`src/rtl/mem_access_ctrl_pkg.sv`:
```
// Shared types and helpers for the byte-cell memory access controller.
package mem_access_pkg;

  localparam int CNT_W     = 3;
  localparam int SEL_MAX_W = 32;

  typedef enum logic [2:0] {
    IDLE,
    WR_DRIVE,
    RD_DRIVE,
    VFY_DRIVE,
    RESP
  } state_e;

  // Full-width one-hot; callers truncate to their cell count.
  function automatic logic [SEL_MAX_W-1:0] onehot(input logic [4:0] idx);
    onehot = {{(SEL_MAX_W-1){1'b0}}, 1'b1} << idx;
  endfunction

endpackage

```
`src/rtl/mem_addr_decoder.sv`:
```
// Combinational byte-index decoder: one-hot cell select plus in-range flag.
module mem_addr_decoder #(
  parameter int ADDR_W    = 2,
  parameter int NUM_BYTES = 4
) (
  input  logic [ADDR_W-1:0]    addr_i,
  input  logic                 en_i,
  output logic [NUM_BYTES-1:0] sel_o,
  output logic                 in_range_o
);
  import mem_access_pkg::*;

  always_comb begin
    in_range_o = (32'(addr_i) < NUM_BYTES);
    sel_o      = '0;
    if (en_i && in_range_o) begin
      sel_o = NUM_BYTES'(onehot(5'(addr_i)));
    end
  end

endmodule

```
`src/rtl/mem_access_ctrl.sv`:
```
// Request/response controller for the shared-bus byte-cell array.
// Optional write read-back check built with MEM_ACCESS_WRITE_VERIFY_EN.
module mem_access_ctrl #(
  parameter int DATA_W        = 8,
  parameter int ADDR_W        = 2,
  parameter int NUM_BYTES     = 4,
  parameter int SETTLE_CYCLES = 1
) (
  input  logic                 clk,
  input  logic                 rst_n,
  input  logic                 req_valid,
  output logic                 req_ready,
  input  logic                 req_we,
  input  logic [ADDR_W-1:0]    req_addr,
  input  logic [DATA_W-1:0]    req_wdata,
  output logic                 rsp_valid,
  input  logic                 rsp_ready,
  output logic [DATA_W-1:0]    rsp_rdata,
  output logic                 rsp_err,
  output logic [DATA_W-1:0]    mem_wdata,
  output logic [NUM_BYTES-1:0] mem_wr_sel,
  output logic                 mem_rd_en,
  output logic [NUM_BYTES-1:0] mem_rd_sel,
  input  logic [DATA_W-1:0]    mem_rdata
);
  import mem_access_pkg::*;

  state_e               state_q;
  logic [ADDR_W-1:0]    addr_q;
  logic [DATA_W-1:0]    wdata_q;
  logic [DATA_W-1:0]    rdata_q;
  logic [CNT_W-1:0]     cnt_q;
  logic                 req_ready_q;
  logic                 rsp_valid_q;
  logic                 rsp_err_q;
  logic                 rd_en_q;
  logic [NUM_BYTES-1:0] wr_sel_q;
  logic [NUM_BYTES-1:0] rd_sel_q;

  logic [ADDR_W-1:0]    dec_addr;
  logic [NUM_BYTES-1:0] dec_sel;
  logic                 dec_in_range;

  // The decoder sees the live request while idle, the held address afterwards.
  assign dec_addr = (state_q == IDLE) ? req_addr : addr_q;

  mem_addr_decoder #(
    .ADDR_W    (ADDR_W),
    .NUM_BYTES (NUM_BYTES)
  ) u_dec (
    .addr_i     (dec_addr),
    .en_i       (1'b1),
    .sel_o      (dec_sel),
    .in_range_o (dec_in_range)
  );

  always_ff @(posedge clk) begin
    if (!rst_n) begin
      state_q     <= IDLE;
      addr_q      <= '0;
      wdata_q     <= '0;
      rdata_q     <= '0;
      cnt_q       <= '0;
      req_ready_q <= 1'b1;
      rsp_valid_q <= 1'b0;
      rsp_err_q   <= 1'b0;
      rd_en_q     <= 1'b0;
      wr_sel_q    <= '0;
      rd_sel_q    <= '0;
    end else begin
      case (state_q)
        IDLE: begin
          if (req_valid && req_ready_q) begin
            addr_q      <= req_addr;
            req_ready_q <= 1'b0;
            if (!dec_in_range) begin
              state_q     <= RESP;
              rsp_valid_q <= 1'b1;
              rsp_err_q   <= 1'b1;
              rdata_q     <= '0;
            end else if (req_we) begin
              state_q  <= WR_DRIVE;
              wdata_q  <= req_wdata;
              wr_sel_q <= dec_sel;
            end else begin
              state_q  <= RD_DRIVE;
              rd_en_q  <= 1'b1;
              rd_sel_q <= dec_sel;
              cnt_q    <= CNT_W'(SETTLE_CYCLES);
            end
          end
        end
        WR_DRIVE: begin
          wr_sel_q <= '0;
`ifdef MEM_ACCESS_WRITE_VERIFY_EN
          state_q  <= VFY_DRIVE;
          rd_en_q  <= 1'b1;
          rd_sel_q <= dec_sel;
          cnt_q    <= CNT_W'(SETTLE_CYCLES);
`else
          state_q     <= RESP;
          rsp_valid_q <= 1'b1;
          rsp_err_q   <= 1'b0;
          rdata_q     <= '0;
`endif
        end
        RD_DRIVE, VFY_DRIVE: begin
          // Bus is sampled on the edge that ends the final settle cycle.
          if (cnt_q != '0) begin
            cnt_q <= cnt_q - CNT_W'(1);
          end else begin
            state_q     <= RESP;
            rd_en_q     <= 1'b0;
            rd_sel_q    <= '0;
            rsp_valid_q <= 1'b1;
            rdata_q     <= mem_rdata;
            rsp_err_q   <= (state_q == VFY_DRIVE) && (mem_rdata != wdata_q);
          end
        end
        RESP: begin
          if (rsp_ready) begin
            state_q     <= IDLE;
            req_ready_q <= 1'b1;
            rsp_valid_q <= 1'b0;
            rsp_err_q   <= 1'b0;
            rdata_q     <= '0;
          end
        end
        default: state_q <= IDLE;
      endcase
    end
  end

  assign req_ready  = req_ready_q;
  assign rsp_valid  = rsp_valid_q;
  assign rsp_rdata  = rdata_q;
  assign rsp_err    = rsp_err_q;
  assign mem_wdata  = wdata_q;
  assign mem_wr_sel = wr_sel_q;
  assign mem_rd_en  = rd_en_q;
  assign mem_rd_sel = rd_sel_q;

endmodule

```
`config.mk`:
```
export PLATFORM = ihp-sg13g2
export DESIGN_NAME = mem_access_ctrl
export DESIGN_NICKNAME = d
export VERILOG_FILES = /design/src/rtl/mem_access_ctrl_pkg.sv /design/src/rtl/mem_addr_decoder.sv /design/src/rtl/mem_access_ctrl.sv
export SDC_FILE = /design/constraint.sdc
export NUM_CORES = 1
export LEC_CHECK = 0
export ABC_AREA = 1
export BUFFER_PORTS_ARGS = -buffer_cell sg13g2_buf_2
export CAP_MARGIN = 20
export CORE_MARGIN = 22
export CORE_UTILIZATION = 33
export DETAILED_ROUTE_END_ITERATION = 6
export GPL_TIMING_DRIVEN = 0
export PLACE_DENSITY = 0.66
export SYNTH_ARGS = -nofsm -noshare
export SYNTH_HDL_FRONTEND = slang
export SYNTH_SLANG_ARGS = --single-unit
```
`constraint.sdc`:
```
create_clock -name clk -period 1.35 [get_ports clk]
set_clock_uncertainty 0.2 [all_clocks]
set_input_delay 0.27 -clock clk [delete_from_list [all_inputs] [get_ports clk]]
set_output_delay 0.27 -clock clk [all_outputs]
set_load 0.02 [all_outputs]
```
After elaboration in Yosys (flattened, before gate mapping)
Index checks and enable logic that the tools add are counted.
{ "word_totals": {"regBits": 36, "in_bits": 23, "wordCells": 73} }
{ "op_classes": {"n_reduce_logical": 17, "muxes": 32, "n_addsub": 1, "eq_ne": 11, "n_shift": 1} }
{ "ops": {"columns": ["op", "count"], "rows": [
  ["one-hot mux 8 bit (3 select lines)", 1],
  ["2-to-1 mux 4 bit", 5],
  ["2-to-1 mux 3 bit", 6],
  ["2-to-1 mux 8 bit", 2],
  ["one-hot mux 4 bit (2 select lines)", 2],
  ["AND reduction 3 bit", 5],
  ["one-hot mux 3 bit (4 select lines)", 1],
  ["!= test 2 bit, second input constant", 5],
  ["2-to-1 mux 1 bit", 8],
  ["!= test 8 bit", 1],
  ["AND reduction 4 bit", 2],
  ["equality test 3 x 2 -> 1 bit, second input constant", 2],
  ["one-hot mux 1 bit (3 select lines)", 2],
  ["one-hot mux 3 bit (2 select lines)", 1],
  ["nonzero test 2 bit", 3],
  ["nonzero test 3 bit", 2],
  ["2-to-1 mux 2 bit", 2],
  ["one-hot mux 1 bit (2 select lines)", 2],
  ["left shift 1 x 2 -> 4 bit, first input constant", 1],
  ["equality test 3 x 1 -> 1 bit, second input constant", 1],
  ["equality test 3 bit, second input constant", 1],
  ["zero test 3 bit", 1],
  ["subtractor 3 x 1 -> 3 bit, second input constant", 1],
  ["logical AND 1 bit", 2],
  ["other kinds (3)", 3]
]} }

Logic depth before layout (Yosys ltp)
Gate-level depths: netlist (run 1).
{ "logic_depth": {"depth_word": 6, "mapped_depth": 8, "depth_no_buf": 8} }

Modules after synthesis
A second synthesis (run 1) with hierarchy kept.
{ "hier_totals": {"cells_unflattened": 245, "hier_area_um2": 3530.8} }
{ "by_module_without_submodules": {"columns": ["module", "n_inst", "cells_each", "area_per_inst_um2"], "rows": [
  ["mem_access_ctrl", 1, 235, 3436.5],
  ["mem_addr_decoder", 1, 10, 94.3]
]} }

Worst setup path after synthesis (run 1)
OpenSTA, ideal clock, no wires.
{ "synth_path": {"path_type": "reg-to-reg", "from": "register state_q[2]", "to": "register wr_sel_q[2], in the netlist mem_wr_sel[2]", "path_buffers": 1, "synth_period_minus_slack_ns": 1.233, "setup_time_ns": 0.129, "arrival_time_ns": 0.903, "required_time_ns": 1.021, "slack_ns": 0.117, "stages_incl_launch_ff": 7, "cell_sequence": "dfrbpq_1 > nor3_2 > nand2_2 > nor2_2 > buf_8 > nor2_2 > nor3_1"} }
{ "synth_between": {"elab_chain_cells": 6, "word_cells_on_any_way": 11, "classes_between": "3 x eq/ne; 1 x shift; 4 x mux; 3 x reduce/logical"} }
{ "synth_lines": {"columns": ["element", "line_no", "rtl"], "rows": [
  ["start, declared", "mem_access_ctrl.sv:28", "state_e state_q;"],
  ["start signal, assigned", "mem_access_ctrl.sv:59", "state_q <= IDLE;"],
  ["start signal, assigned", "mem_access_ctrl.sv:77", "state_q <= RESP;"],
  ["start signal, assigned", "mem_access_ctrl.sv:82", "state_q <= WR_DRIVE;"],
  ["zero test 3 bit", "mem_access_ctrl.sv:45, mem_access_ctrl.sv:71", null],
  ["2-to-1 mux 2 bit", "mem_access_ctrl.sv:45", "assign dec_addr = (state_q == IDLE) ? req_addr : addr_q;"],
  ["left shift 1 x 2 -> 4 bit", "mem_access_ctrl_pkg.sv:17", "onehot = {{(SEL_MAX_W-1){1'b0}}, 1'b1} << idx;"],
  ["2-to-1 mux 4 bit", "mem_access_ctrl.sv:81", "end else if (req_we) begin"],
  ["2-to-1 mux 4 bit", "mem_access_ctrl.sv:73", "if (req_valid && req_ready_q) begin"],
  ["one-hot mux 4 bit (2 select lines)", "mem_access_ctrl.sv:71", "case (state_q)"],
  ["end signal, assigned", "mem_access_ctrl.sv:84", "wr_sel_q <= dec_sel;"],
  ["end, declared", "mem_access_ctrl.sv:37", "logic [NUM_BYTES-1:0] wr_sel_q;"]
]} }
Several ways; a longest one is shown, not always the timed one. The select of a mux whose other input is x is not followed.
A chain may end at the register's enable or synchronous reset.

Worst setup path after layout (run 1)
{ "layout_path": {"from": "register state_q[1]", "to": "register wr_sel_q[2], in the netlist mem_wr_sel[2]"} }
Same word-level chain as after synthesis.

==> results of run 1 <==
[final cells by class]
| cell class | count | area (µm²) | area share (%) |
|---|---|---|---|
| inverter | 23 | 129 | 2.99 |
| tie | 36 | 261 | 6.07 |
| clock inverter | 4 | 21.8 | 0.506 |
| multi-input combinational | 145 | 1280 | 29.7 |
| clock buffer | 9 | 131 | 3.04 |
| sequential | 36 | 1770 | 41.1 |
| buffer | 4 | 45.4 | 1.05 |
| timing repair buffer | 68 | 670 | 15.6 |
[routing by layer]
layer / vias up / GRT usage, % / wire length [µm]
Metal1: 908 / - / -
Metal4: 0 / 0 / 52
Metal3: 14 / 7.29 / 2930
Metal2: 664 / 13.6 / 4180
Metal5: - / 0 / 0
[logic make-up (layout without fill, tap and decap cells)]
kind of cell / Yosys count / after routing / share of synthesized area (%)
flops: 36 / 36 / 55.0
simple gates: 94 / 94 / 23.3
xor+xnor: 7 / 7 / 3.17
compound gates: 44 / 44 / 12.9
other cells: 1 / 36 / 0.226
buf+inv: 27 / 108 / 5.38
[per-stage QoR]
stage	power (W)	cells
floorplan	0.00206	244
global placement	0.00225	294
detailed placement	0.00228	301
CTS	0.00282	319
global route	0.00297	325
finish	0.00283	325
[worst max-delay path, cell delays in order (launching register included)]
cell             delay (ns)
sg13g2_dfrbpq_2        0.22
sg13g2_nor3_2          0.14
sg13g2_nand2_2         0.09
sg13g2_nor2_2          0.09
sg13g2_buf_8           0.11
sg13g2_buf_8           0.07
sg13g2_buf_4           0.11
sg13g2_nor2_2          0.04
sg13g2_nor3_1          0.09
[registers in the layout (all words and copies together) (netlist names)]
name	cells
rsp_valid	1
mem_wdata	8
addr_q	2
rsp_err	1
rsp_rdata	8
mem_rd_sel	4
req_ready	1
cnt_q	3
mem_rd_en	1
state_q	3
mem_wr_sel	4
[cell usage after synthesis]
library cell      n  area (µm²)
sg13g2_nand2_1   42         305
sg13g2_dfrbpq_1  36        1760
sg13g2_nor2_1    28         203
sg13g2_a21oi_1   24         218
sg13g2_inv_1     22         120
sg13g2_o21ai_1   12         109
sg13g2_nand3_1    9        81.6
sg13g2_a22oi_1    8        86.8
sg13g2_xnor2_1    7         102
sg13g2_nor2_2     4        43.5
sg13g2_buf_1      3        21.8
sg13g2_nand2b_1   3        27.2
sg13g2_nor3_1     3        27.2
sg13g2_and2_1     1        9.07
sg13g2_buf_8      1        23.6
sg13g2_inv_2      1        7.26
sg13g2_nand2_2    1        10.9
sg13g2_nand3b_1   1        12.7
sg13g2_nand4_1    1        10.9
sg13g2_nor3_2     1        16.3
sg13g2_tiehi      1        7.26
[layout by cell type (no fill, tap or decap), types with 5 or more instances in the layout]
cell type	Yosys	final
sg13g2_buf_1	3	11
sg13g2_buf_2	0	51
sg13g2_tiehi	1	36
sg13g2_inv_1	22	25
sg13g2_buf_4	0	12
sg13g2_nor2_2	4	5
sg13g2_a22oi_1	8	8
sg13g2_a21oi_1	24	24
sg13g2_xnor2_1	7	7
sg13g2_dlygate4sd3_1	0	5
sg13g2_nand2_1	42	39
sg13g2_nand3_1	9	9
sg13g2_dfrbpq_1	36	34
sg13g2_nor2_1	28	27
sg13g2_o21ai_1	12	12
[worst min path at each step]
stage | slack (ns) | cells past startpoint | end
CTS | 0.0005 | 3 | mem_wdata[1]
global route | 0.002 | 3 | mem_wdata[2]
floorplan | 0.06 | 2 | cnt_q[2]
detailed placement | 0.08 | 2 | cnt_q[2]
finish | 0.01 | 3 | mem_wdata[2]
global placement | 0.07 | 2 | cnt_q[2]
[power by group through the flow]
stage                     clock network [W]  logic [W]  registers [W]
after floorplan                           0   0.000322        0.00174
after CTS                          0.000524   0.000616        0.00168
final                              0.000511   0.000636        0.00168
after detailed placement                  0   0.000583        0.00170
after global routing               0.000561   0.000713        0.00169
after global placement                    0   0.000558        0.00169
[what timing repair did]
item                       4_1_cts  5_1_grt
hold buffers                     2        3
setup endpoints to repair       29       19
setup buffers                    3        3
pin swaps                        2        1
hold endpoints to repair         2        3
gates resized for setup          9        8
==> report_table.html, run 1 <==
<table>
<tr><th>Metric</th><th>Value</th></tr>
<tr><th colspan="2">Routing</th></tr>
<tr><td>WL per Instance</td><td>22.0 µm</td></tr>
<tr><td>Drt initial violations</td><td>41</td></tr>
<tr><td>Wire length reported by the detailed router</td><td>7160 µm</td></tr>
<tr><td>Overall via count from detail_route</td><td>1586</td></tr>
<tr><td>Number of DRC violations after detailed routing</td><td>0</td></tr>
<tr><td>Detail-routed via count per cell</td><td>4.88</td></tr>
<tr><td>Post-route ant nets</td><td>0</td></tr>
<tr><td>1st-pass router iterations</td><td>4</td></tr>
<tr><th colspan="2">STA</th></tr>
<tr><td>Final TNS setup</td><td>0 ns</td></tr>
<tr><td>Upper clock frequency limit</td><td>0.766 GHz</td></tr>
<tr><td>Number of slew-limit violations in the final report</td><td>0</td></tr>
<tr><td>Minimum setup slack in the final design</td><td>0.0447 ns</td></tr>
<tr><td>Minimum hold slack</td><td>0.0145 ns</td></tr>
<tr><td>Part of the cycle the worst path needs</td><td>96.7%</td></tr>
<tr><td>Worst Tran Pin Value</td><td>0.214 ns</td></tr>
<tr><td>Final hold violations</td><td>0</td></tr>
<tr><td>RSZ-0062 raised after global routing</td><td>no</td></tr>
<tr><td>Number of max-fanout violations in the final report</td><td>0</td></tr>
<tr><td>Final critical-path required period</td><td>1.31 ns</td></tr>
<tr><td>Worst max-slew margin expressed relative to the limit</td><td>91.5%</td></tr>
<tr><td>Count of final setup violators</td><td>0</td></tr>
<tr><th colspan="2">Run</th></tr>
<tr><td>Max-capacitance violation count</td><td>0</td></tr>
<tr><th colspan="2">Global routing</th></tr>
<tr><td>Largest net degree at the start of global routing</td><td>9</td></tr>
<tr><td>First-pass GRT wire length</td><td>10800 µm</td></tr>
<tr><td>Vias in the first global route</td><td>1635</td></tr>
<tr><td>Remaining global-route overflow</td><td>0</td></tr>
<tr><td>Number of antenna violations at the first check in global routing</td><td>0</td></tr>
<tr><td>Global-route total usage across every layer</td><td>5.03%</td></tr>
<tr><th colspan="2">Placed design</th></tr>
<tr><td>Dpl ws</td><td>-0.381 ns</td></tr>
<tr><td>Standard cell area after detailed placement</td><td>3960 µm²</td></tr>
<tr><td>PortBufs</td><td>50</td></tr>
<tr><td>Total half-perimeter wirelength after legalization and detailed placement</td><td>5740 µm</td></tr>
<tr><td>Routability cong.</td><td>0.517</td></tr>
<tr><th colspan="2">Cells and area</th></tr>
<tr><td>Cell area after layout</td><td>4300 µm²</td></tr>
<tr><td>Area overhead of the layout relative to synthesis</td><td>34.2%</td></tr>
<tr><td>Number of inserted diodes</td><td>0</td></tr>
<tr><td>Post-layout util</td><td>46.3%</td></tr>
<tr><td>Total number of nets in the final design</td><td>346</td></tr>
<tr><td>Total of fill cells in the finished design</td><td>587</td></tr>
<tr><td>Share of final-layout standard cells stronger than drive strength 1</td><td>24.3%</td></tr>
<tr><th colspan="2">Power and ir drop</th></tr>
<tr><td>Leakage dissipation</td><td>328 nW</td></tr>
<tr><td>Internal power</td><td>0.00212 W</td></tr>
<tr><td>Net switching fraction of the power</td><td>24.9%</td></tr>
<tr><td>Largest vdd supply drop</td><td>8.66 mV</td></tr>
<tr><td>Power density over the cells</td><td>657 nW/µm²</td></tr>
<tr><td>Clock power share</td><td>18.1%</td></tr>
<tr><td>Power dissipated by switching net loads</td><td>0.000704 W</td></tr>
<tr><td>Sequential power share</td><td>59.5%</td></tr>
<tr><td>Comb power frac</td><td>22.5%</td></tr>
<tr><th colspan="2">Die</th></tr>
<tr><td>Die Ht</td><td>143 µm</td></tr>
<tr><td>Horiz. Die Dim</td><td>143 µm</td></tr>
<tr><td>Tap cells</td><td>0</td></tr>
<tr><td>Starting density of the core</td><td>34.5%</td></tr>
<tr><td>Number of core rows</td><td>25</td></tr>
<tr><td>Number of ports placed on the die boundary</td><td>51</td></tr>
<tr><td>Die ar.</td><td>20300 µm²</td></tr>
<tr><td>Placeable core region</td><td>9300 µm²</td></tr>
<tr><th colspan="2">Synthesis</th></tr>
<tr><td>Post-Syn Area per Cell</td><td>15.3 µm²</td></tr>
<tr><td>Netlist cell types</td><td>21</td></tr>
<tr><td>Register area share after synthesis</td><td>55.0%</td></tr>
<tr><td>Synthesized flop and latch total</td><td>36</td></tr>
<tr><td>Synthesized area</td><td>3210 µm²</td></tr>
<tr><td>Number of warnings printed during yosys synthesis</td><td>1</td></tr>
<tr><td>Cell count after synthesis</td><td>209</td></tr>
<tr><th colspan="2">Min path</th></tr>
<tr><td>Source of the worst hold timing path</td><td>req_wdata[2]</td></tr>
<tr><td>Hold WC Path Type</td><td>input pin to flop</td></tr>
<tr><th colspan="2">Setup path</th></tr>
<tr><td>Termination of the worst setup path</td><td>mem_wr_sel[2]</td></tr>
<tr><td>Nature of the critical path startpoint</td><td>flop</td></tr>
<tr><td>Number of cells on the worst reg-to-reg path</td><td>8</td></tr>
<tr><td>End of the worst register-to-register path</td><td>mem_wr_sel[2]</td></tr>
<tr><td>Data arrival time of the critical path</td><td>1.20 ns</td></tr>
<tr><td>Startpoint of the most critical register-to-register path</td><td>state_q[1]</td></tr>
<tr><td>Launch point of the critical path</td><td>state_q[1]</td></tr>
<tr><td>Maximum fanout along the worst path</td><td>8</td></tr>
<tr><td>Critical Path End Type</td><td>flop</td></tr>
<tr><td>Register-to-register path setup slack</td><td>0.04 ns</td></tr>
<tr><td>Category of the critical setup timing path</td><td>flop to flop</td></tr>
<tr><td>Data required time of the critical path</td><td>1.25 ns</td></tr>
<tr><th colspan="2">CTS</th></tr>
<tr><td>Total CTS buffers</td><td>9</td></tr>
<tr><td>Clock transition at the registers of the reported paths</td><td>0.04 ns</td></tr>
<tr><td>CTS tree</td><td>built</td></tr>
<tr><td>Clock latency at the later pin of the worst-skew pair</td><td>0.23 ns</td></tr>
<tr><td>Maximum clock path buffer count</td><td>2</td></tr>
<tr><td>Clock sinks</td><td>36</td></tr>
<tr><td>H-tree depth</td><td>3</td></tr>
<tr><td>Root buffer cell</td><td>sg13g2_buf_4</td></tr>
<tr><th colspan="2">Run status</th></tr>
<tr><td>Result of the run</td><td>finished clean</td></tr>
</table>
Power figures use the tool's default switching activity.
==> inputs of run 2 (changes only) <==
--- a/config.mk
+++ b/config.mk
@@ -5,7 +5,6 @@
 export SDC_FILE = /design/constraint.sdc
 export NUM_CORES = 1
 export LEC_CHECK = 0
-export ABC_AREA = 1
 export BUFFER_PORTS_ARGS = -buffer_cell sg13g2_buf_2
 export CAP_MARGIN = 20
 export CORE_MARGIN = 22
==> run 2 against run 1 <==
Net effect: register-to-register slack gained 0.02 ns; global-route usage down 0.24 points; area after synthesis increased by 6.4%; worst setup slack improved by 0.016 ns; cell area grew 4.0%; count of clock-buffer cells in the layout unchanged; largest cell class unchanged; fmax rose by 1.3%; wire length is 1.5% higher; sequential power is 9% lower; hold slack improved by 0.012 ns; critical path depth stayed put.
==> report_table.html, run 2 <==
<table>
<tr><th>Metric</th><th>Value</th></tr>
<tr><th colspan="2">Run status</th></tr>
<tr><td>Result of the run</td><td>finished clean</td></tr>
<tr><th colspan="2">CTS</th></tr>
<tr><td>Total CTS buffers</td><td>9</td></tr>
<tr><td>Clock sinks</td><td>36</td></tr>
<tr><td>Clock latency at the later pin of the worst-skew pair</td><td>0.23 ns</td></tr>
<tr><td>Clock transition at the registers of the reported paths</td><td>0.04 ns</td></tr>
<tr><td>Root buffer cell</td><td>sg13g2_buf_4</td></tr>
<tr><td>H-tree depth</td><td>3</td></tr>
<tr><td>CTS tree</td><td>built</td></tr>
<tr><td>Maximum clock path buffer count</td><td>2</td></tr>
<tr><td>CTS hold repair buffers</td><td>0</td></tr>
<tr><th colspan="2">Min path</th></tr>
<tr><td>Number of cells on the worst hold path</td><td>3</td></tr>
<tr><td>Hold WC Path Type</td><td>input pin to flop</td></tr>
<tr><td>Source of the worst hold timing path</td><td>rst_n</td></tr>
<tr><td>Endpoint of the worst hold-timing path</td><td>mem_rd_sel[3]</td></tr>
<tr><th colspan="2">Routing</th></tr>
<tr><td>Post-route ant nets</td><td>0</td></tr>
<tr><td>WL per Instance</td><td>23.9 µm</td></tr>
<tr><td>Drt initial violations</td><td>66</td></tr>
<tr><td>Number of DRC violations after detailed routing</td><td>0</td></tr>
<tr><td>Wire length reported by the detailed router</td><td>7270 µm</td></tr>
<tr><td>Overall via count from detail_route</td><td>1544</td></tr>
<tr><td>1st-pass router iterations</td><td>4</td></tr>
<tr><td>Detail-routed via count per cell</td><td>5.08</td></tr>
<tr><th colspan="2">Synthesis</th></tr>
<tr><td>Area fraction of the dominant cell type after synthesis</td><td>51.7%</td></tr>
<tr><td>Number of warnings printed during yosys synthesis</td><td>1</td></tr>
<tr><td>Dominant synthesized flop cell</td><td>sg13g2_dfrbpq_1</td></tr>
<tr><td>Cell with the most instances after synthesis</td><td>sg13g2_dfrbpq_1</td></tr>
<tr><td>Cell type with the highest aggregate area in the netlist</td><td>sg13g2_dfrbpq_1</td></tr>
<tr><td>Synth cell count leaders</td><td>36 x sg13g2_dfrbpq_1, 22 x sg13g2_and2_1, 14 x sg13g2_mux2_1</td></tr>
<tr><td>Post-Syn Area per Cell</td><td>18.0 µm²</td></tr>
<tr><td>Synthesized flop and latch total</td><td>36</td></tr>
<tr><td>Cell count after synthesis</td><td>189</td></tr>
<tr><td>Netlist cell types</td><td>31</td></tr>
<tr><td>Synthesized area</td><td>3410 µm²</td></tr>
<tr><td>Cell types occupying the most area after synthesis</td><td>sg13g2_dfrbpq_1 52%, sg13g2_mux2_1 7.4%, sg13g2_and2_1 5.9%</td></tr>
<tr><td>Register area share after synthesis</td><td>51.7%</td></tr>
<tr><th colspan="2">Cells and area</th></tr>
<tr><td>Number of inserted diodes</td><td>0</td></tr>
<tr><td>Commonest cells after routing, fill and taps aside</td><td>50 x sg13g2_buf_2, 36 x sg13g2_tiehi, 34 x sg13g2_dfrbpq_1</td></tr>
<tr><td>Area overhead of the layout relative to synthesis</td><td>31.2%</td></tr>
<tr><td>Total number of nets in the final design</td><td>325</td></tr>
<tr><td>Leading cell type in the layout, fill and taps excluded</td><td>sg13g2_buf_2</td></tr>
<tr><td>Non-filler instance count after layout</td><td>304</td></tr>
<tr><td>Share of final-layout standard cells stronger than drive strength 1</td><td>26.0%</td></tr>
<tr><th colspan="2">Die</th></tr>
<tr><td>Number of ports placed on the die boundary</td><td>51</td></tr>
<tr><td>Number of core rows</td><td>26</td></tr>
<tr><td>Tap cells</td><td>0</td></tr>
<tr><td>Starting density of the core</td><td>34.3%</td></tr>
<tr><td>Die ar.</td><td>21200 µm²</td></tr>
<tr><td>Placeable core region</td><td>9950 µm²</td></tr>
<tr><td>Horiz. Die Dim</td><td>146 µm</td></tr>
<tr><td>Die Ht</td><td>146 µm</td></tr>
<tr><th colspan="2">Placed design</th></tr>
<tr><td>Routability cong.</td><td>0.520</td></tr>
<tr><td>PortBufs</td><td>49</td></tr>
<tr><td>Total half-perimeter wirelength after legalization and detailed placement</td><td>5650 µm</td></tr>
<tr><td>Total instance count after detailed placement</td><td>282</td></tr>
<tr><td>Dpl ws</td><td>-0.215 ns</td></tr>
<tr><th colspan="2">Setup path</th></tr>
<tr><td>Register-to-register path setup slack</td><td>0.06 ns</td></tr>
<tr><td>Number of cells on the worst reg-to-reg path</td><td>8</td></tr>
<tr><td>End of the worst register-to-register path</td><td>mem_wr_sel[2]</td></tr>
<tr><td>Category of the critical setup timing path</td><td>flop to flop</td></tr>
<tr><td>Nature of the critical path startpoint</td><td>flop</td></tr>
<tr><td>Data required time of the critical path</td><td>1.24 ns</td></tr>
<tr><td>Critical Path End Type</td><td>flop</td></tr>
<tr><td>Maximum fanout along the worst path</td><td>8</td></tr>
<tr><td>Data arrival time of the critical path</td><td>1.17 ns</td></tr>
<tr><td>Launch point of the critical path</td><td>state_q[1]</td></tr>
<tr><td>Startpoint of the most critical register-to-register path</td><td>state_q[1]</td></tr>
<tr><th colspan="2">Power and ir drop</th></tr>
<tr><td>Power density over the cells</td><td>527 nW/µm²</td></tr>
<tr><td>Leakage dissipation</td><td>360 nW</td></tr>
<tr><td>Power dissipated by switching net loads</td><td>0.000438 W</td></tr>
<tr><td>Net switching fraction of the power</td><td>18.6%</td></tr>
<tr><td>Largest vdd supply drop</td><td>4.71 mV</td></tr>
<tr><td>Comb power frac</td><td>13.4%</td></tr>
<tr><td>Total chip power</td><td>0.00236 W</td></tr>
<tr><td>Clock power share</td><td>21.6%</td></tr>
<tr><td>Internal power</td><td>0.00192 W</td></tr>
<tr><td>Sequential power share</td><td>65.0%</td></tr>
<tr><th colspan="2">STA</th></tr>
<tr><td>Worst Tran Pin Value</td><td>0.267 ns</td></tr>
<tr><td>Worst max-slew margin expressed relative to the limit</td><td>89.4%</td></tr>
<tr><td>Minimum setup slack in the final design</td><td>0.0608 ns</td></tr>
<tr><td>Final critical-path required period</td><td>1.29 ns</td></tr>
<tr><td>Upper clock frequency limit</td><td>0.776 GHz</td></tr>
<tr><td>Number of max-fanout violations in the final report</td><td>0</td></tr>
<tr><td>Count of final setup violators</td><td>0</td></tr>
<tr><td>Final hold violations</td><td>0</td></tr>
<tr><td>Number of slew-limit violations in the final report</td><td>0</td></tr>
<tr><td>Part of the cycle the worst path needs</td><td>95.5%</td></tr>
<tr><th colspan="2">Global routing</th></tr>
<tr><td>Global-route track usage on Metal4</td><td>0%</td></tr>
<tr><td>Vias in the first global route</td><td>1666</td></tr>
<tr><td>Metal3 track demand over resource in global routing</td><td>7.42%</td></tr>
<tr><td>Layer with the highest usage</td><td>Metal2</td></tr>
<tr><td>Remaining global-route overflow</td><td>0</td></tr>
<tr><td>Metal2 track utilization from global routing</td><td>12.3%</td></tr>
<tr><td>First-pass GRT wire length</td><td>11100 µm</td></tr>
<tr><td>Number of antenna violations at the first check in global routing</td><td>0</td></tr>
<tr><td>Global-route total usage across every layer</td><td>4.79%</td></tr>
<tr><td>Largest net degree at the start of global routing</td><td>9</td></tr>
<tr><th colspan="2">Run</th></tr>
<tr><td>Max-capacitance violation count</td><td>0</td></tr>
</table>
-- run 2: kinds of logic (layout without fill, tap and decap cells) --
group	count (synthesis)	in the layout	share of synthesized area, %
buffers and inverters	13	93	4.20
flip-flops	36	36	51.7
AO/OA/AOI/OAI	30	30	9.47
multiplexers	15	15	8.03
AND/OR/NAND/NOR	86	86	23.0
XOR/XNOR	8	8	3.40
other	1	36	0.213
-- run 2: how the worst max path moves through the flow --
stage / slack (ns) / endpoint / depth (start not counted)
6_report: 0.06 / mem_wr_sel[2] / 8
3_5_place_dp: -0.21 / rsp_rdata[0] / 7
5_1_grt: -0.03 / mem_rd_sel[0] / 7
3_3_place_gp: 0.03 / mem_rd_sel[0] / 4
4_1_cts: 0.0003 / mem_wr_sel[1] / 7
2_1_floorplan: 0.13 / mem_wdata[6] / 6
-- run 2: per-layer routing --
metal   wire length (µm)  share of wire [%]  vias to the layer above
Metal2              4130                 57                      667
Metal1                 -                  -                      869
Metal3              3080                 42                        8
Metal5                 0                  0                        -
Metal4                63               0.87                        0
-- run 2: area by class of cell --
cell class | count | area [µm²]
Inverter | 6 | 32.7
Buffer | 7 | 111
Tie cell | 36 | 261
Multi-Input combinational cell | 139 | 1510
Clock buffer | 9 | 131
Timing Repair Buffer | 67 | 639
Fill cell | 629 | 5480
Clock inverter | 4 | 21.8
Sequential cell | 36 | 1770
-- run 2: repair_timing --
action	in CTS	in global routing
setup buffers	5	4
pin swaps	3	4
endpoints found under the hold margin	0	0
gates resized for setup	9	9
setup endpoints to repair	24	26
-- run 2: power by group through the flow --
stage	Combinational [W]	Clock [W]	Sequential, W
after floorplan	0.000171	0	0.00157
after global placement	0.000278	0	0.00155
after detailed placement	0.000292	0	0.00155
after CTS	0.000307	0.000522	0.00153
after global routing	0.000348	0.000571	0.00154
final	0.000317	0.000508	0.00153
-- run 2: critical path, stage by stage, from the launching register on --
cell and delay (ns):
sg13g2_dfrbpq_1 0.19, sg13g2_buf_4 0.10, sg13g2_nor2_2 0.08, sg13g2_nand4_1 0.11, sg13g2_buf_4 0.12, sg13g2_buf_16 0.08
sg13g2_buf_4 0.08, sg13g2_nor2b_1 0.08, sg13g2_nor3_1 0.12
-- run 2: through the flow --
stage / hold WS [ns] / util, % / setup TNS (ns) / cell area [µm²]
final: 0.0270 / 45.0 / 0 / 4470
after global placement: 0.0840 / 41.3 / 0 / 4110
after floorplan: 0.0768 / - / 0 / 3670
after global routing: 0.0227 / 45.0 / -0.0875 / 4470
after CTS: 0.0234 / 44.2 / 0 / 4400
after detailed placement: 0.0867 / 41.9 / -2.65 / 4170
==> inputs of run 3 (changes only) <==
--- a/config.mk
+++ b/config.mk
@@ -8,10 +8,10 @@
 export BUFFER_PORTS_ARGS = -buffer_cell sg13g2_buf_2
 export CAP_MARGIN = 20
 export CORE_MARGIN = 22
-export CORE_UTILIZATION = 33
+export CORE_UTILIZATION = 54
 export DETAILED_ROUTE_END_ITERATION = 6
 export GPL_TIMING_DRIVEN = 0
-export PLACE_DENSITY = 0.66
+export PLACE_DENSITY = 0.94
 export SYNTH_ARGS = -nofsm -noshare
 export SYNTH_HDL_FRONTEND = slang
 export SYNTH_SLANG_ARGS = --single-unit
==> constraint.sdc (replaced) <==
create_clock -name clk -period 1.35 [get_ports clk]
set_clock_uncertainty 0.2 [all_clocks]
set_input_delay 0.135 -clock clk [delete_from_list [all_inputs] [get_ports clk]]
set_output_delay 0.135 -clock clk [all_outputs]
set_load 0.02 [all_outputs]
==> run 3 against run 2 <==
Net effect: the run now ends with setup timing unresolved; combinational power increased by 21%; wire length increased by 24%; critical path depth decreased by 1; total power increased by 3.3%; count of clock-buffer cells in the layout unchanged; flip-flop and latch count unchanged; clock power increased by 1%; global-route usage increased by 3.2 points; critical path type unchanged; fmax decreased by 5.1%; core utilization increased by 36 points; sequential power about the same.
==> report_table.html, run 3 (synthesis results as in run 2) <==
<table>
<tr><th>Metric</th><th>Value</th></tr>
<tr><th colspan="2">Setup path</th></tr>
<tr><td>Data required time of the critical path</td><td>1.23 ns</td></tr>
<tr><td>Data arrival time of the critical path</td><td>1.24 ns</td></tr>
<tr><td>Startpoint of the most critical register-to-register path</td><td>state_q[2]</td></tr>
<tr><td>End of the worst register-to-register path</td><td>cnt_q[0]</td></tr>
<tr><td>Category of the critical setup timing path</td><td>flop to flop</td></tr>
<tr><td>Number of cells on the worst reg-to-reg path</td><td>7</td></tr>
<tr><td>Register-to-register path setup slack</td><td>-0.009 ns</td></tr>
<tr><td>Critical Path End Type</td><td>flop</td></tr>
<tr><td>Nature of the critical path startpoint</td><td>flop</td></tr>
<tr><td>Maximum fanout along the worst path</td><td>8</td></tr>
<tr><th colspan="2">STA</th></tr>
<tr><td>Minimum hold slack</td><td>0.0238 ns</td></tr>
<tr><td>Upper clock frequency limit</td><td>0.736 GHz</td></tr>
<tr><td>Final critical-path required period</td><td>1.36 ns</td></tr>
<tr><td>Minimum setup slack in the final design</td><td>-0.00916 ns</td></tr>
<tr><td>Count of final setup violators</td><td>1</td></tr>
<tr><td>Number of slew-limit violations in the final report</td><td>0</td></tr>
<tr><td>Worst max-slew margin expressed relative to the limit</td><td>90.3%</td></tr>
<tr><td>Final hold violations</td><td>0</td></tr>
<tr><td>RSZ-0062 raised after global routing</td><td>yes</td></tr>
<tr><td>Part of the cycle the worst path needs</td><td>101%</td></tr>
<tr><td>Worst Tran Pin Value</td><td>0.243 ns</td></tr>
<tr><td>Number of max-fanout violations in the final report</td><td>0</td></tr>
<tr><th colspan="2">Cells and area</th></tr>
<tr><td>Area overhead of the layout relative to synthesis</td><td>42.9%</td></tr>
<tr><td>Leading cell type in the layout, fill and taps excluded</td><td>sg13g2_buf_2</td></tr>
<tr><td>Commonest cells after routing, fill and taps aside</td><td>50 x sg13g2_buf_2, 36 x sg13g2_tiehi, 33 x sg13g2_dfrbpq_1</td></tr>
<tr><td>Share of final-layout standard cells stronger than drive strength 1</td><td>26.2%</td></tr>
<tr><td>Total of fill cells in the finished design</td><td>204</td></tr>
<tr><td>Post-layout util</td><td>81.4%</td></tr>
<tr><td>Number of inserted diodes</td><td>0</td></tr>
<tr><td>Total number of nets in the final design</td><td>345</td></tr>
<tr><th colspan="2">Power and ir drop</th></tr>
<tr><td>Power density over the cells</td><td>500 nW/µm²</td></tr>
<tr><td>Net switching fraction of the power</td><td>19.5%</td></tr>
<tr><td>Clock power share</td><td>21.1%</td></tr>
<tr><td>Total chip power</td><td>0.00244 W</td></tr>
<tr><td>Internal power</td><td>0.00196 W</td></tr>
<tr><td>Largest vdd supply drop</td><td>3.80 mV</td></tr>
<tr><td>Comb power frac</td><td>15.8%</td></tr>
<tr><td>Leakage dissipation</td><td>115 nW</td></tr>
<tr><td>Power dissipated by switching net loads</td><td>0.000474 W</td></tr>
<tr><td>Sequential power share</td><td>63.1%</td></tr>
<tr><th colspan="2">Routing</th></tr>
<tr><td>Routed Metal2 length</td><td>4730 µm</td></tr>
<tr><td>WL per Instance</td><td>27.8 µm</td></tr>
<tr><td>Metal3 WL</td><td>3370 µm</td></tr>
<tr><td>Wire length reported by the detailed router</td><td>9000 µm</td></tr>
<tr><td>Drt initial violations</td><td>176</td></tr>
<tr><td>Overall via count from detail_route</td><td>1873</td></tr>
<tr><td>Detail-routed via count per cell</td><td>5.78</td></tr>
<tr><td>Detail Route Metal4 WL</td><td>907 µm</td></tr>
<tr><td>1st-pass router iterations</td><td>4</td></tr>
<tr><td>Number of DRC violations after detailed routing</td><td>0</td></tr>
<tr><td>Post-route ant nets</td><td>0</td></tr>
<tr><th colspan="2">Min path</th></tr>
<tr><td>Hold WC Path Type</td><td>input pin to flop</td></tr>
<tr><td>Source of the worst hold timing path</td><td>req_addr[1]</td></tr>
<tr><td>Endpoint of the worst hold-timing path</td><td>addr_q[1]</td></tr>
<tr><td>Number of cells on the worst hold path</td><td>3</td></tr>
<tr><th colspan="2">CTS</th></tr>
<tr><td>Root buffer cell</td><td>sg13g2_buf_4</td></tr>
<tr><td>Clock sinks</td><td>36</td></tr>
<tr><td>Clock transition at the registers of the reported paths</td><td>0.05 ns</td></tr>
<tr><td>Clock latency at the later pin of the worst-skew pair</td><td>0.22 ns</td></tr>
<tr><td>CTS tree</td><td>built</td></tr>
<tr><td>Maximum clock path buffer count</td><td>2</td></tr>
<tr><td>H-tree depth</td><td>3</td></tr>
<tr><td>Total CTS buffers</td><td>9</td></tr>
<tr><th colspan="2">Placed design</th></tr>
<tr><td>PortBufs</td><td>49</td></tr>
<tr><td>Total half-perimeter wirelength after legalization and detailed placement</td><td>5830 µm</td></tr>
<tr><td>Routability cong.</td><td>0.510</td></tr>
<tr><th colspan="2">Die</th></tr>
<tr><td>Horiz. Die Dim</td><td>123 µm</td></tr>
<tr><td>Number of core rows</td><td>20</td></tr>
<tr><td>Die ar.</td><td>15200 µm²</td></tr>
<tr><td>Starting density of the core</td><td>57.0%</td></tr>
<tr><td>Number of ports placed on the die boundary</td><td>51</td></tr>
<tr><td>Die Ht</td><td>123 µm</td></tr>
<tr><td>Tap cells</td><td>0</td></tr>
<tr><td>Placeable core region</td><td>5990 µm²</td></tr>
<tr><th colspan="2">Global routing</th></tr>
<tr><td>Global-route total usage across every layer</td><td>7.97%</td></tr>
<tr><td>Number of antenna violations at the first check in global routing</td><td>0</td></tr>
<tr><td>First-pass GRT wire length</td><td>13000 µm</td></tr>
<tr><td>Remaining global-route overflow</td><td>0</td></tr>
<tr><td>Largest net degree at the start of global routing</td><td>9</td></tr>
<tr><td>Vias in the first global route</td><td>1810</td></tr>
<tr><th colspan="2">Run status</th></tr>
<tr><td>Result of the run</td><td>finished with violations</td></tr>
<tr><td>Violations in the final reports</td><td>setup timing</td></tr>
<tr><th colspan="2">Run</th></tr>
<tr><td>Max-capacitance violation count</td><td>0</td></tr>
</table>
==> run 3: cell types whose count changed in the layout (fill, tap and decap cells not counted), moves of 2 or more <==
cell                  before  now
sg13g2_dlygate4sd3_1       0   20
sg13g2_buf_4              16   13
sg13g2_a21oi_1             8    6
sg13g2_a21oi_2             1    3
sg13g2_buf_8               2    4
==> run 3: metrics by stage <==
step                setup WS [ns]  cell area, µm²  std cells  setup TNS [ns]
floorplan                   0.129            3670        224               0
global placement           0.0537            4110        273               0
detailed placement         -0.177            4170        282           -1.98
CTS                       0.00637            4700        317               0
global route              -0.0654            4880        324          -0.400
finish                   -0.00916            4880        324        -0.00916
==> run 3: per-layer routing <==
| layer | track usage (%) | share of wire, % |
|---|---|---|
| Metal5 | 0 | 0 |
| Metal4 | 0.305 | 10 |
| Metal3 | 10.0 | 37 |
| Metal2 | 23.3 | 53 |
==> run 3: timing repair <==
| item | in CTS | in global routing |
|---|---|---|
| setup buffers | 2 | 7 |
| resized for setup | 8 | 18 |
| cloned | 0 | 0 |
| endpoints found under the setup margin | 24 | 31 |
| pin swaps | 1 | 4 |
| hold endpoints to repair | 21 | 0 |
| hold buffers | 20 | 0 |
==> run 3: power by group through the flow <==
stage               Clock, W  Combinational (W)  Sequential, W
floorplan                  0           0.000171        0.00157
global placement           0           0.000274        0.00155
detailed placement         0           0.000293        0.00155
CTS                 0.000512           0.000341        0.00153
global route        0.000562           0.000413        0.00154
finish              0.000514           0.000384        0.00154
==> run 3: worst max-delay path by stage <==
stage,from,to,slack (ns)
after global routing,state_q[2],cnt_q[0],-0.07
after global placement,state_q[1],cnt_q[1],0.05
after detailed placement,state_q[1],mem_wr_sel[1],-0.18
final,state_q[2],cnt_q[0],-0.009
after CTS,state_q[2],mem_rd_sel[0],0.006
after floorplan,req_ready,mem_wdata[6],0.13
==> run 3: final cells by class <==
cell class	count	area, µm²	share of cell area [%]
flip-flops and latches	36	1770	36.3
multi-input cells	139	1530	31.5
repair buffers	87	1010	20.6
tie cells	36	261	5.36
clock buffers	9	131	2.68
plain buffers	7	120	2.46
inverters	6	32.7	0.670
clock inverters	4	21.8	0.447
==> run 3: worst max-delay path, cell delays in order (launching register included) <==
cell             delay, ns
sg13g2_dfrbpq_2       0.21
sg13g2_buf_8          0.09
sg13g2_buf_16         0.07
sg13g2_nand2b_2       0.11
sg13g2_nor4_2         0.18
sg13g2_buf_4          0.17
sg13g2_nor3_1         0.06
sg13g2_nor3_1         0.12
